<file path="src/rtl/au_result_queue.sv">
`default_nettype none
// ============================================================================
// Module      : au_result_queue
// Description : In-order result FIFO behind the 32-bit arithmetic unit.
//               Captures AU results with a valid/ready handshake, presents
//               them to writeback, and commits the architectural HI/LO pair
//               when a MULT/DIV result leaves the queue.
// Revision    : 1.0 - initial release
// ============================================================================
module au_result_queue #(
  parameter int DEPTH = 4,
  parameter int W     = 32
) (
  input  logic                     clk,
  input  logic                     rst_n,
  input  logic                     in_valid,
  output logic                     in_ready,
  input  logic [1:0]               in_op,
  input  logic [W-1:0]             in_s,
  input  logic [W-1:0]             in_hi,
  input  logic [W-1:0]             in_lo,
  input  logic                     in_zero,
  output logic                     out_valid,
  input  logic                     out_ready,
  output logic [1:0]               out_op,
  output logic [W-1:0]             out_data,
  output logic                     out_zero,
  output logic [W-1:0]             hi_q,
  output logic [W-1:0]             lo_q,
  output logic [$clog2(DEPTH):0]   count,
  output logic                     full
);

  localparam int AW = $clog2(DEPTH);
  localparam int CW = AW + 1;
  localparam logic [CW-1:0] C_FULL  = CW'(DEPTH);
  localparam logic [CW-1:0] C_EMPTY = '0;

  // Entry storage; contents need no reset since occupancy gates visibility.
  logic [1:0]   r_mem_op   [DEPTH];
  logic [W-1:0] r_mem_data [DEPTH];
  logic [W-1:0] r_mem_hi   [DEPTH];
  logic [W-1:0] r_mem_lo   [DEPTH];
  logic         r_mem_zero [DEPTH];

  logic [AW-1:0] r_wr_ptr;
  logic [AW-1:0] r_rd_ptr;
  logic [CW-1:0] r_count;
  logic [W-1:0]  r_hi;
  logic [W-1:0]  r_lo;

  logic          w_push;
  logic          w_pop;
  logic [W-1:0]  w_data;
  logic          w_zero;

  // Handshake qualifiers; ready is a pure function of occupancy so a pop
  // while full never opens a same-cycle push.
  always_comb begin
    in_ready  = !rst_n && (r_count != C_FULL);
    out_valid = (r_count != C_EMPTY);
    full      = (r_count == C_FULL);
    w_push    = in_valid && in_ready;
    w_pop     = out_valid && out_ready;
  end

  // Select what writeback sees: lo half for MULT/DIV, s for ADD/SUB, and
  // derive the zero flag from the full 2W-bit result for MULT/DIV.
  always_comb begin
    w_data = in_op[1] ? in_lo : in_s;
    w_zero = in_op[1] ? ((in_hi == '0) && (in_lo == '0)) : in_zero;
  end

  // Write the incoming result into the slot at the write pointer.
  always_ff @(posedge clk) begin
    if (w_push) begin
      r_mem_op[r_wr_ptr]   <= in_op;
      r_mem_data[r_wr_ptr] <= w_data;
      r_mem_hi[r_wr_ptr]   <= in_hi;
      r_mem_lo[r_wr_ptr]   <= in_lo;
      r_mem_zero[r_wr_ptr] <= w_zero;
    end
  end

  // Pointer and occupancy bookkeeping; pointers wrap naturally at DEPTH.
  always_ff @(posedge clk or posedge rst_n) begin
    if (rst_n) begin
      r_wr_ptr <= '0;
      r_rd_ptr <= '0;
      r_count  <= '0;
    end else begin
      if (w_push) r_wr_ptr <= r_wr_ptr + AW'(1);
      if (w_pop)  r_rd_ptr <= r_rd_ptr + AW'(1);
      if (w_push && !w_pop)      r_count <= r_count + CW'(1);
      else if (w_pop && !w_push) r_count <= r_count - CW'(1);
    end
  end

  // Architectural HI/LO commit only as MULT/DIV results are popped, which
  // keeps them in program order with respect to writeback.
  always_ff @(posedge clk or posedge rst_n) begin
    if (rst_n) begin
      r_hi <= '0;
      r_lo <= '0;
    end else if (w_pop && r_mem_op[r_rd_ptr][1]) begin
      r_hi <= r_mem_hi[r_rd_ptr];
      r_lo <= r_mem_lo[r_rd_ptr];
    end
  end

  // Head-of-queue outputs read asynchronously from the read slot.
  always_comb begin
    out_op   = r_mem_op[r_rd_ptr];
    out_data = r_mem_data[r_rd_ptr];
    out_zero = r_mem_zero[r_rd_ptr];
    hi_q     = r_hi;
    lo_q     = r_lo;
    count    = r_count;
  end

endmodule
`default_nettype wire

</file>
<file path="config.mk">
export PLATFORM = ihp-sg13g2
export DESIGN_NAME = au_result_queue
export DESIGN_NICKNAME = d
export VERILOG_FILES = /design/src/rtl/au_result_queue.sv
export SDC_FILE = /design/constraint.sdc
export NUM_CORES = 1
export LEC_CHECK = 0
export ABC_AREA = 0
export BUFFER_PORTS_ARGS = -buffer_cell sg13g2_buf_2
export CAP_MARGIN = 5
export CORE_MARGIN = 30
export CORE_UTILIZATION = 60
export CTS_BUF_LIST = sg13g2_buf_4 sg13g2_buf_8 sg13g2_buf_16
export CTS_CLUSTER_DIAMETER = 30
export CTS_CLUSTER_SIZE = 8
export DETAILED_ROUTE_END_ITERATION = 10
export PLACE_DENSITY_LB_ADDON = 0.25
export SYNTH_ARGS = -nofsm -noshare
export SYNTH_HDL_FRONTEND = slang
export SYNTH_SLANG_ARGS = --single-unit
</file>
<file path="constraint.sdc">
create_clock -name clk -period 3.35 [get_ports clk]
set_clock_uncertainty 0.15 [all_clocks]
set_input_delay 1.005 -clock clk [delete_from_list [all_inputs] [get_ports clk]]
set_output_delay 1.005 -clock clk [all_outputs]
set_load 0.01 [all_outputs]
</file>
# Word-level counts from Yosys, hierarchy flattened
# Memory sizes are Yosys's and may differ from the RTL's. A register that Yosys moved wholly into a read port is not among the register bits.
# Cells that the tools add are included.
[totals] mem_count=5 reg_bits=7 mem_bits_rw=396
[mem_list] memory="r_mem_data" words=4 word_bits=32 read_ports=1 rd_clocked_by_memory_dff=0 wr=1 line="41" rtl="logic [W-1:0] r_mem_data [DEPTH];"
[mem_list] memory="r_mem_hi" words=4 word_bits=32 read_ports=1 rd_clocked_by_memory_dff=1 wr=1 line="42" rtl="logic [W-1:0] r_mem_hi [DEPTH];"
[mem_list] memory="r_mem_lo" words=4 word_bits=32 read_ports=1 rd_clocked_by_memory_dff=1 wr=1 line="43" rtl="logic [W-1:0] r_mem_lo [DEPTH];"
[mem_list] memory="r_mem_op" words=4 word_bits=2 read_ports=1 rd_clocked_by_memory_dff=0 wr=1 line="40" rtl="logic [1:0] r_mem_op [DEPTH];"
[mem_list] memory="r_mem_zero" words=4 word_bits=1 read_ports=1 rd_clocked_by_memory_dff=0 wr=1 line="44" rtl="logic r_mem_zero [DEPTH];"
[op_classes] eq_ne=2 reduce_logical=14 n_mux=6 n_addsub=4
[op_table] operator="zero test 32 bit" count=2
[op_table] operator="two-way mux 32 bit" count=1
[op_table] operator="logical AND 1 bit" count=7
[op_table] operator="two-way mux 3 bit" count=2
[op_table] operator="adder 2 x 1 -> 2 bit (second input constant)" count=2
[op_table] operator="adder 3 x 1 -> 3 bit (second input constant)" count=1
[op_table] operator="equality test 3 bit (second input constant)" count=1
[op_table] operator="zero test 1 bit" count=3
[op_table] operator="two-way mux 1 bit" count=3
[op_table] operator="inequality test 3 bit (second input constant)" count=1
[op_table] operator="nonzero test 3 bit" count=1
[op_table] operator="subtractor 3 x 1 -> 3 bit (second input constant)" count=1
[op_table] operator="nonzero test 2 bit" count=1

# Logic depth before layout (Yosys ltp)
# Gate-level depths: netlist of the first run.
[depth] depth_word=7 mapped_depth=9 ltp_nobuf=5

# Worst setup path after synthesis of the first run
# No wires, ideal clock.
[synth_path] path_type="in2out" from="in rst_n" to="out in_ready" cell_stages=1 n_path_buf=0 required_ps=2195 slack_ps=1102 arrival_time_ps=1093 path_cell_list="nor2_1"
[synth_via] elab_chain_cells=2
[synth_lines] element="start: declaration" line="15" rtl="input logic rst_n,"
[synth_lines] element="zero test 1 bit (no line)"
[synth_lines] element="logical AND 1 bit" line="60" rtl="in_ready = !rst_n && (r_count != C_FULL);"
[synth_lines] element="end: declaration" line="17" rtl="output logic in_ready,"
# No other way between the ends.

# Worst setup path after layout of the first run
[layout_path] from="reg r_rd_ptr[0]" to="out out_data[21]"
[layout_via] elab_chain_cells=1
[layout_lines] element="start: declaration" line="47" rtl="logic [AW-1:0] r_rd_ptr;"
[layout_lines] element="start signal: assignment" line="93" rtl="if (w_pop) r_rd_ptr <= r_rd_ptr + AW'(1);"
[layout_lines] element="memory (4 x 32 bit)"
[layout_lines] element="end: declaration" line="26" rtl="output logic [W-1:0] out_data,"
# No other way between the ends.

==> results of run 1 <==
==> area by class of cell <==
class	instances	area [um2]
Clock buffer	188	7570
Inverter	7	39.92
Fill cell	2176	14080
Clock inverter	69	440.9
Timing Repair Buffer	370	3153
Multi-Input combinational cell	812	13150
Tie cell	396	2874
Sequential cell	467	22880
==> routing by layer <==
metal / vias to the layer above / global-route usage / share of wire
Metal2: 6400 / 0.2579 / 0.56
Metal1: 6935 / - / -
Metal3: 223 / 0.1514 / 0.42
Metal5: - / 0 / 0.000039
Metal4: 2 / 0.002244 / 0.020
==> registers in the layout, summed over array words and instances, names as in the netlist, 3 cells and up <==
| signal | flops |
|---|---|
| count | 3 |
| hi_q | 32 |
| lo_q | 32 |
| r_mem_data | 128 |
| r_mem_hi | 128 |
| r_mem_lo | 128 |
| r_mem_op | 8 |
| r_mem_zero | 4 |
==> critical path: cells and delay by family (launching register included) <==
family   cells  cell delay [ns]
buf+inv      3             0.64
flops        1             0.31
mux          1             0.32
==> logic make-up after synthesis <==
logic type,count (synthesis),share of synthesized area
compound gates,169,0.03974
xor+xnor,7,0.002624
buf+inv,177,0.06917
flops,467,0.5909
mux,430,0.2525
other cells,1,0.0001875
simple gates,206,0.04485
==> metrics by stage <==
step	hold slack [ns]	util
2_1_floorplan	0.1123	-
3_3_place_gp	0.1212	0.6559
3_5_place_dp	0.1270	0.6559
4_1_cts	0.1327	0.7807
5_1_grt	0.1450	0.7807
6_report	0.1310	0.7807
==> layout by cell type, fill, tap and decap left out, types with 2 or more instances in the layout <==
cell type / instances
dfrbpq_1: 467
and2_1: 34
nor3_1: 3
buf_4: 8
tiehi: 396
nor4_2: 4
inv_4: 2
nor2b_1: 4
buf_2: 226
buf_1: 136
xnor2_1: 5
nor4_1: 10
or4_1: 2
buf_8: 44
inv_1: 43
mux4_1: 99
inv_2: 31
nand4_1: 2
o21ai_1: 101
a21oi_1: 67
nand2_1: 99
mux2_1: 331
nor2_1: 34
buf_16: 144
xor2_1: 2
nand3_1: 5
nand2b_1: 4
==> how the worst min path moves through the flow <==
| stage | startpoint | endpoint | slack, ns | depth (start not counted) |
|---|---|---|---|---|
| after floorplan | r_mem_data[0][0] | r_mem_data[0][0] | 0.11 | 2 |
| after global placement | r_mem_data[0][22] | r_mem_data[0][22] | 0.12 | 2 |
| after detailed placement | r_mem_data[0][28] | r_mem_data[0][28] | 0.13 | 2 |
| after CTS | r_mem_data[0][28] | r_mem_data[0][28] | 0.13 | 2 |
| after global routing | r_mem_data[2][30] | r_mem_data[2][30] | 0.14 | 2 |
| final | r_mem_data[3][5] | r_mem_data[3][5] | 0.13 | 2 |
==> power breakdown <==
group / internal, W / total (W) / switching [W]
Combinational: 0.00339 / 0.00571 / 0.00232
Sequential: 0.0113 / 0.0124 / 0.00105
Clock: 0.00726 / 0.00981 / 0.00254
Total: 0.0220 / 0.0279 / 0.00591
==> flow_metrics.tcl, run 1 <==
set metrics [dict create \
    tritoncts "built" \
    ctsHtreeMaxLevel 5 \
    synth_top_area_frac 0.5909 \
    ios 208 \
    drt-total-wl_mm 76.42 \
    synthesis.yosys.warnings 1 \
    synthTopCellsByArea "dfrbpq_1 (59%), mux2_1 (16%), mux4_1 (9.7%)" \
    hold_buffers 0 \
    taps 0 \
    finalSetupViolCount 0 \
    grt_pass1_vias 14560 \
    overflow 0 \
    cp.arrival_ns 1.76 \
    holdCritPathClass "reg2reg" \
    post-dp-hpwl_mm 54.63 \
    die_w_um 314.0 \
    drive_gt1_frac 0.2005 \
    max-slew-margin-rel 0.7996 \
    syn_area_um2 38720 \
    worstMarginPinSlew_ns 0.5025 \
    antenna_found_initial 0 \
    drtPass1Iterations 4 \
    placed_cell_area_um2 42100 \
    final_cell_area_um2 50110 \
    synth_cell_types 32 \
    r2r_slack_ns 1.19 \
    violations "max-fanout violations" \
    stdcell_count 2309 \
    syn_to_final_growth_pct 29.42 \
    synthCells 1457 \
    worst_path_max_delay_cell "buf_1" \
    cts_buffers 172 \
    wl_metal4_mm 1.527 \
    r2r_start "r_rd_ptr[0]" \
    drc 0 \
    drv_slew 0 \
    cts_resized 0 \
    rsz0062_at_grt "no" \
    postSynthAreaPerCell_um2 26.57 \
    fin_ws_ns 0.4326 \
    viasPerCell 5.873 \
    yosys-top-cells-count "dfrbpq_1 (467), mux2_1 (331), o21ai_1 (101)" \
    cp-start-kind "flop" \
    wl_per_cell_um 33.10 \
    finalCritPeriodShare 0.8709 \
    ys.flop_type "dfrbpq_1" \
    clock_path_buffers 4 \
    dp.cells 2052 \
    reg2reg_to "hi_q[21]" \
    place_ws_ns 0.6921 \
    yosysMostFrequentCell "dfrbpq_1" \
    cp_max_fo 8 \
    clk_latency_ns 0.49 \
    vias 13560 \
    path_class "reg2out" \
    core_um2 64190 \
    ys_seq_elements 467 \
    layout.nets 2329 \
    status "finished with violations" \
    crit_chain "buf_1 -> buf_1 -> mux4_1 -> buf_2" \
    crit_start "r_rd_ptr[0]" \
    die_h_um 314.0 \
    critPathMaxStageDelay_ns 0.32 \
    post-route-min-period_ns 2.917 \
    initial_core_util 0.6032 \
    endpoint "out_data[21]" \
    drt-metal2-wl_mm 42.84 \
    cts_setup_buffers 0 \
    dieArea_um2 98610 \
    grt_start_max_net_pins 17 \
    row_count 67 \
    hold_viol_final 0 \
    reg2regPathDepth 7 \
    antenna_cells 0 \
    seq_area_frac_synth 0.5909 \
    setup_tns_ns 0 \
    vdd_drop_max_mv 7.646 \
    drt_iter0_markers 665 \
    grt_pass1_wl_mm 113.8 \
    synth_top_cell_by_area "dfrbpq_1" \
    gp_congestion 0.5152 \
    wl_metal3_mm 32.04 \
    maxCapViolCount 0 \
    max_clock_freq_ghz 0.3428 \
    clock_sinks 467 \
    clk_pin_slew_worst_paths_ns 0.02 \
    cts-root-buf "buf_8" \
    ant_nets 0 \
    timing.critical_path.to_type "output pin" \
    cp.required_ns 2.19 \
    crit_top_cell "buf_1" \
    drv_fanout 1 \
    p_leak_nw 1392 \
    portBuffers 207 \
    total_power_w 0.02788 \
    gr-usage-all-layers 0.1001 \
    power_per_cell_area_nw_per_um2 556.4 \
]
No activity file was read; power rests on OpenSTA's default activity.
==> run 2: changes to the inputs <==
--- a/config.mk
+++ b/config.mk
@@ -15,6 +15,7 @@
 export CTS_CLUSTER_SIZE = 8
 export DETAILED_ROUTE_END_ITERATION = 10
 export PLACE_DENSITY_LB_ADDON = 0.25
+export REMOVE_ABC_BUFFERS = 1
 export SYNTH_ARGS = -nofsm -noshare
 export SYNTH_HDL_FRONTEND = slang
 export SYNTH_SLANG_ARGS = --single-unit
==> constraint.sdc (replaced) <==
create_clock -name clk -period 3.35 [get_ports clk]
set_clock_uncertainty 0.15 [all_clocks]
set_input_delay 0.67 -clock clk [delete_from_list [all_inputs] [get_ports clk]]
set_output_delay 0.67 -clock clk [all_outputs]
set_load 0.01 [all_outputs]
==> flow_metrics.tcl, run 2 (synthesis gave the netlist of run 1 again) <==
set metrics [dict create \
    portBuffers 207 \
    die_h_um 314.0 \
    grt_pass1_wl_mm 112.1 \
    viasPerCell 5.751 \
    row_count 67 \
    p_leak_nw 1376 \
    crit_chain "buf_1 -> buf_1 -> mux4_1 -> buf_2" \
    ios 208 \
    crit_top_cell "buf_1" \
    antenna_found_initial 0 \
    holdCritPathClass "reg2reg" \
    power_per_cell_area_nw_per_um2 559.1 \
    cts_setup_buffers 0 \
    gr-usage-all-layers 0.09766 \
    max-slew-margin-rel 0.8061 \
    cp_max_fo 8 \
    drt-total-wl_mm 74.43 \
    antenna_cells 0 \
    reg_top3 "r_mem_data x128, r_mem_hi x128, r_mem_lo x128" \
    critPathMaxStageDelay_ns 0.40 \
    drv_fanout 1 \
    rsz0062_at_grt "no" \
    cp.required_ns 2.53 \
    maxCapViolCount 0 \
    initial_core_util 0.6032 \
    post-route-min-period_ns 2.805 \
    clk_latency_ns 0.49 \
    drt-metal2-wl_mm 41.40 \
    dr.max_layer_used "Metal4" \
    vdd_drop_max_mv 14.72 \
    final_common_cell "dfrbpq_1" \
    cp-start-kind "flop" \
    grt_start_max_net_pins 17 \
    post-dp-hpwl_mm 53.47 \
    finalSetupViolCount 0 \
    wl_metal3_mm 31.98 \
    path_class "reg2out" \
    drtPass1Iterations 5 \
    syn_to_final_growth_pct 29.49 \
    gp_congestion 0.5344 \
    status "finished with violations" \
    total_power_w 0.02803 \
    tritoncts "built" \
    ant_nets 0 \
    worst_path_max_delay_cell "buf_1" \
    layout.nets 2322 \
    grt_pass1_vias 14590 \
    hold_buffers 0 \
    overflow 0 \
    taps 0 \
    die_w_um 314.0 \
    drt_iter0_markers 521 \
    cts_resized 0 \
    drc 0 \
    timing.critical_path.to_type "output pin" \
    wl_metal4_mm 1.057 \
    worstMarginPinSlew_ns 0.4862 \
    finalCritPeriodShare 0.8373 \
    clk_pin_slew_worst_paths_ns 0.02 \
    violations "max-fanout violations" \
    cts-root-buf "buf_8" \
    vias 13220 \
    crit_cells 4 \
    holdPathStages 2 \
    hold_slack_ns 0.1292 \
    drv_slew 0 \
    clock_path_buffers 4 \
    nFillCells 2242 \
    hold_viol_final 0 \
    cts_buffers 173 \
    drive_gt1_frac 0.1940 \
    ctsHtreeMaxLevel 5 \
    max_clock_freq_ghz 0.3565 \
    mostFrequentLayoutCells "dfrbpq_1 (467), tiehi (396), mux2_1 (331)" \
    cp.arrival_ns 1.98 \
    reg2regPathDepth 6 \
    setup_tns_ns 0 \
    critPathBufInv 3 \
    wl_per_cell_um 32.38 \
    clock_sinks 467 \
    crit_family "buffers and inverters" \
    core_um2 64190 \
    dieArea_um2 98610 \
]
-- run 2: cell count changes in the layout (fill, tap and decap cells not counted), sizes merged --
cell	change
inv	-6
buf	-4
-- run 2: metrics by stage --
stage | cells | util | setup slack, ns | instance area, um2
6_report | 2299 | 0.7811 | 0.5451 | 50130
2_1_floorplan | 1682 | - | -2.258 | 38950
3_3_place_gp | 2044 | 0.6542 | 0.8751 | 41990
4_1_cts | 2299 | 0.7811 | 0.4964 | 50130
3_5_place_dp | 2044 | 0.6542 | 0.8329 | 41990
5_1_grt | 2299 | 0.7811 | 0.4182 | 50130
-- run 2: final timing paths --
path,start,to,slack [ns]
max,r_rd_ptr[0],out_data[24],0.55
min,r_mem_data[2][22],r_mem_data[2][22],0.13
max reg2reg,r_rd_ptr[0],hi_q[4],1.07
min reg2reg,r_mem_data[2][22],r_mem_data[2][22],0.13
max in group asynchronous,rst_n,lo_q[17],2.01
min in group asynchronous,rst_n,hi_q[17],0.45
-- run 2: report_power, final --
part	total [W]	switching, W	internal (W)
combinational	0.00573	0.00236	0.00337
clock	0.00999	0.00258	0.00741
sequential	0.0123	0.00100	0.0113
-- run 2: cell type report --
class                   count  area (um2)  share of cell area
flip-flops and latches    467       22880              0.4563
multi-input cells         812       13150              0.2624
clock inverters            63       411.9            0.008215
inverters                   7       39.92           0.0007962
repair buffers            362        3046             0.06077
tie cells                 396        2874             0.05733
clock buffers             192        7729              0.1542
-- run 2: routing by layer --
metal,track usage,up-vias
Metal1,-,6903
Metal2,0.2482,6170
Metal3,0.1520,149
Metal4,0,0
Metal5,0,-
-- run 2: worst min-delay path, cell delays in order (launching register included) --
cell	delay, ns
dfrbpq_1	0.17
nand2_1	0.03
o21ai_1	0.04
==> run 3: changes to the inputs <==
--- a/config.mk
+++ b/config.mk
@@ -9,7 +9,7 @@
 export BUFFER_PORTS_ARGS = -buffer_cell sg13g2_buf_2
 export CAP_MARGIN = 5
 export CORE_MARGIN = 30
-export CORE_UTILIZATION = 60
+export CORE_UTILIZATION = 53
 export CTS_BUF_LIST = sg13g2_buf_4 sg13g2_buf_8 sg13g2_buf_16
 export CTS_CLUSTER_DIAMETER = 30
 export CTS_CLUSTER_SIZE = 8
==> constraint.sdc (replaced) <==
create_clock -name clk -period 2.3 [get_ports clk]
set_clock_uncertainty 0.15 [all_clocks]
set_input_delay 0.46 -clock clk [delete_from_list [all_inputs] [get_ports clk]]
set_output_delay 0.46 -clock clk [all_outputs]
set_load 0.01 [all_outputs]
==> flow_metrics.tcl, run 3 (synthesis gave the netlist of run 1 again) <==
set metrics [dict create \
    status "finished with violations" \
    violations "max-fanout violations" \
    cp-start-kind "flop" \
    drv_fanout 1 \
    drv_slew 0 \
    antenna_found_initial 0 \
    path_class "reg2out" \
    drc 0 \
    core_um2 72400 \
    seqPwrFrac 0.439 \
    holdCritPathClass "in2reg" \
    dieArea_um2 109100 \
    max-slew-margin-rel 0.8269 \
    drtPass1Iterations 4 \
    reg_top3 "r_mem_data x128, r_mem_hi x128, r_mem_lo x128" \
    post-route-min-period_ns 2.169 \
    r2r_slack_ns 0.55 \
    drt_iter0_markers 477 \
    overflow 0 \
    vias 13030 \
    hold_slack_ns 0.04349 \
    initial_core_util 0.5348 \
    internal-power_w 0.03228 \
    antenna_cells 0 \
    grt_start_max_net_pins 17 \
    vdd_drop_max_mv 8.909 \
    cp_max_fo 8 \
    ios 208 \
    finalCritPeriodShare 0.9429 \
    viasPerCell 5.622 \
    clock_sinks 467 \
    layout.nets 2338 \
    hold_viol_final 0 \
    gr-usage-all-layers 0.08758 \
    p_leak_nw 1860 \
    total_power_w 0.04077 \
    clock_path_buffers 4 \
    drive_gt1_frac 0.2106 \
    gp_congestion 0.5246 \
    taps 0 \
    portBuffers 207 \
    power_per_cell_area_nw_per_um2 807.9 \
    cts_buffers 169 \
    combPwrFrac 0.205 \
    mostFrequentLayoutCells "dfrbpq_1 (466), tiehi (396), mux2_1 (331)" \
    stdcell_count 2317 \
    fin_ws_ns 0.1313 \
    nFillCells 2967 \
    dp.cells 2064 \
    rsz0062_at_grt "yes" \
    die_h_um 330.3 \
    p_sw_frac 0.2083 \
    clk_latency_ns 0.48 \
    cp.arrival_ns 1.56 \
    grt_pass1_vias 14380 \
    ant_nets 0 \
    cts-root-buf "buf_8" \
    max_clock_freq_ghz 0.4611 \
    wl_per_cell_um 31.73 \
    switchingPower_w 0.008492 \
    pwr-share-clk 0.356 \
    clk_pin_slew_worst_paths_ns 0.02 \
    cp.required_ns 1.69 \
    finalSetupViolCount 0 \
    syn_to_final_growth_pct 30.36 \
    worstMarginPinSlew_ns 0.4341 \
    timing.critical_path.to_type "output pin" \
    die_w_um 330.3 \
    maxCapViolCount 0 \
    place_ws_ns 0.2412 \
    drt-total-wl_mm 73.52 \
    tritoncts "built" \
    cts_setup_buffers 0 \
    ctsHtreeMaxLevel 5 \
    grt_pass1_wl_mm 110.6 \
    post-dp-hpwl_mm 54.89 \
    final_common_cell "dfrbpq_1" \
    row_count 71 \
]
run 3: cell count changes in the layout (fill, tap and decap cells not counted):
cell / delta
inv_4: +1
inv_1: -9
buf_8: +10
buf_4: +9
buf_1: -14
buf_2: +18
inv_2: +5
buf_16: -2
dfrbpq_1: -1
dfrbpq_2: +1
run 3: path summary, 6_finish.rpt:
path,from,end,cells past startpoint
worst max-delay path,r_rd_ptr[0],out_data[19],4
worst min-delay path,in_op[0],r_mem_op[1][0],2
max in group asynchronous,rst_n,hi_q[31],4
worst max register to register,count[0],r_mem_hi[2][11],6
worst min register to register,r_mem_data[3][16],r_mem_data[3][16],2
min in group asynchronous,rst_n,hi_q[4],2
run 3: area by class of cell:
| class | count | area [um2] | share of cell area |
|---|---|---|---|
| tie cells | 396 | 2874 | 0.05694 |
| clock inverters | 60 | 410.1 | 0.008125 |
| flip-flops and latches | 467 | 22880 | 0.4533 |
| clock buffers | 193 | 7709 | 0.1527 |
| repair buffers | 382 | 3404 | 0.06744 |
| inverters | 7 | 39.92 | 0.0007909 |
| multi-input cells | 812 | 13150 | 0.2606 |
run 3: power by group through the flow:
| stage | Clock, W | Sequential [W] | Combinational [W] |
|---|---|---|---|
| final | 0.0145 | 0.0179 | 0.00836 |
| after global routing | 0.0150 | 0.0182 | 0.00905 |
| after CTS | 0.0146 | 0.0180 | 0.00848 |
| after detailed placement | 0 | 0.0180 | 0.00837 |
| after global placement | 0 | 0.0179 | 0.00824 |
| after floorplan | 0 | 0.0179 | 0.00677 |
run 3: critical path, cell delays in order, from the launching register on:
cell and delay [ns]:
dfrbpq_2 0.27, buf_4 0.19, buf_2 0.20, mux4_1 0.31
buf_2 0.11
run 3: metrics by stage:
| stage | setup TNS [ns] | util | area (um2) |
|---|---|---|---|
| after floorplan | -986.21 | - | 38950 |
| after global placement | 0 | 0.5848 | 42340 |
| after detailed placement | 0 | 0.5848 | 42340 |
| after CTS | 0 | 0.6970 | 50460 |
| after global routing | -0.1044 | 0.6971 | 50470 |
| final | 0 | 0.6971 | 50470 |
run 3: repair_timing:
| action | in CTS | in global routing |
|---|---|---|
| endpoints found under the setup margin | 29 | 23 |
| resized for setup | 2 | 5 |
| hold buffers | 0 | 0 |
| pin swaps | 0 | 0 |
run 3: metal layers:
layer	vias up	part of all wire	wire length (um)	track usage
Metal1	6953	-	-	-
Metal2	5980	0.55	40310	0.2140
Metal3	92	0.44	32510	0.1431
Metal4	2	0.0086	631	0
Metal5	-	0.00080	59	0
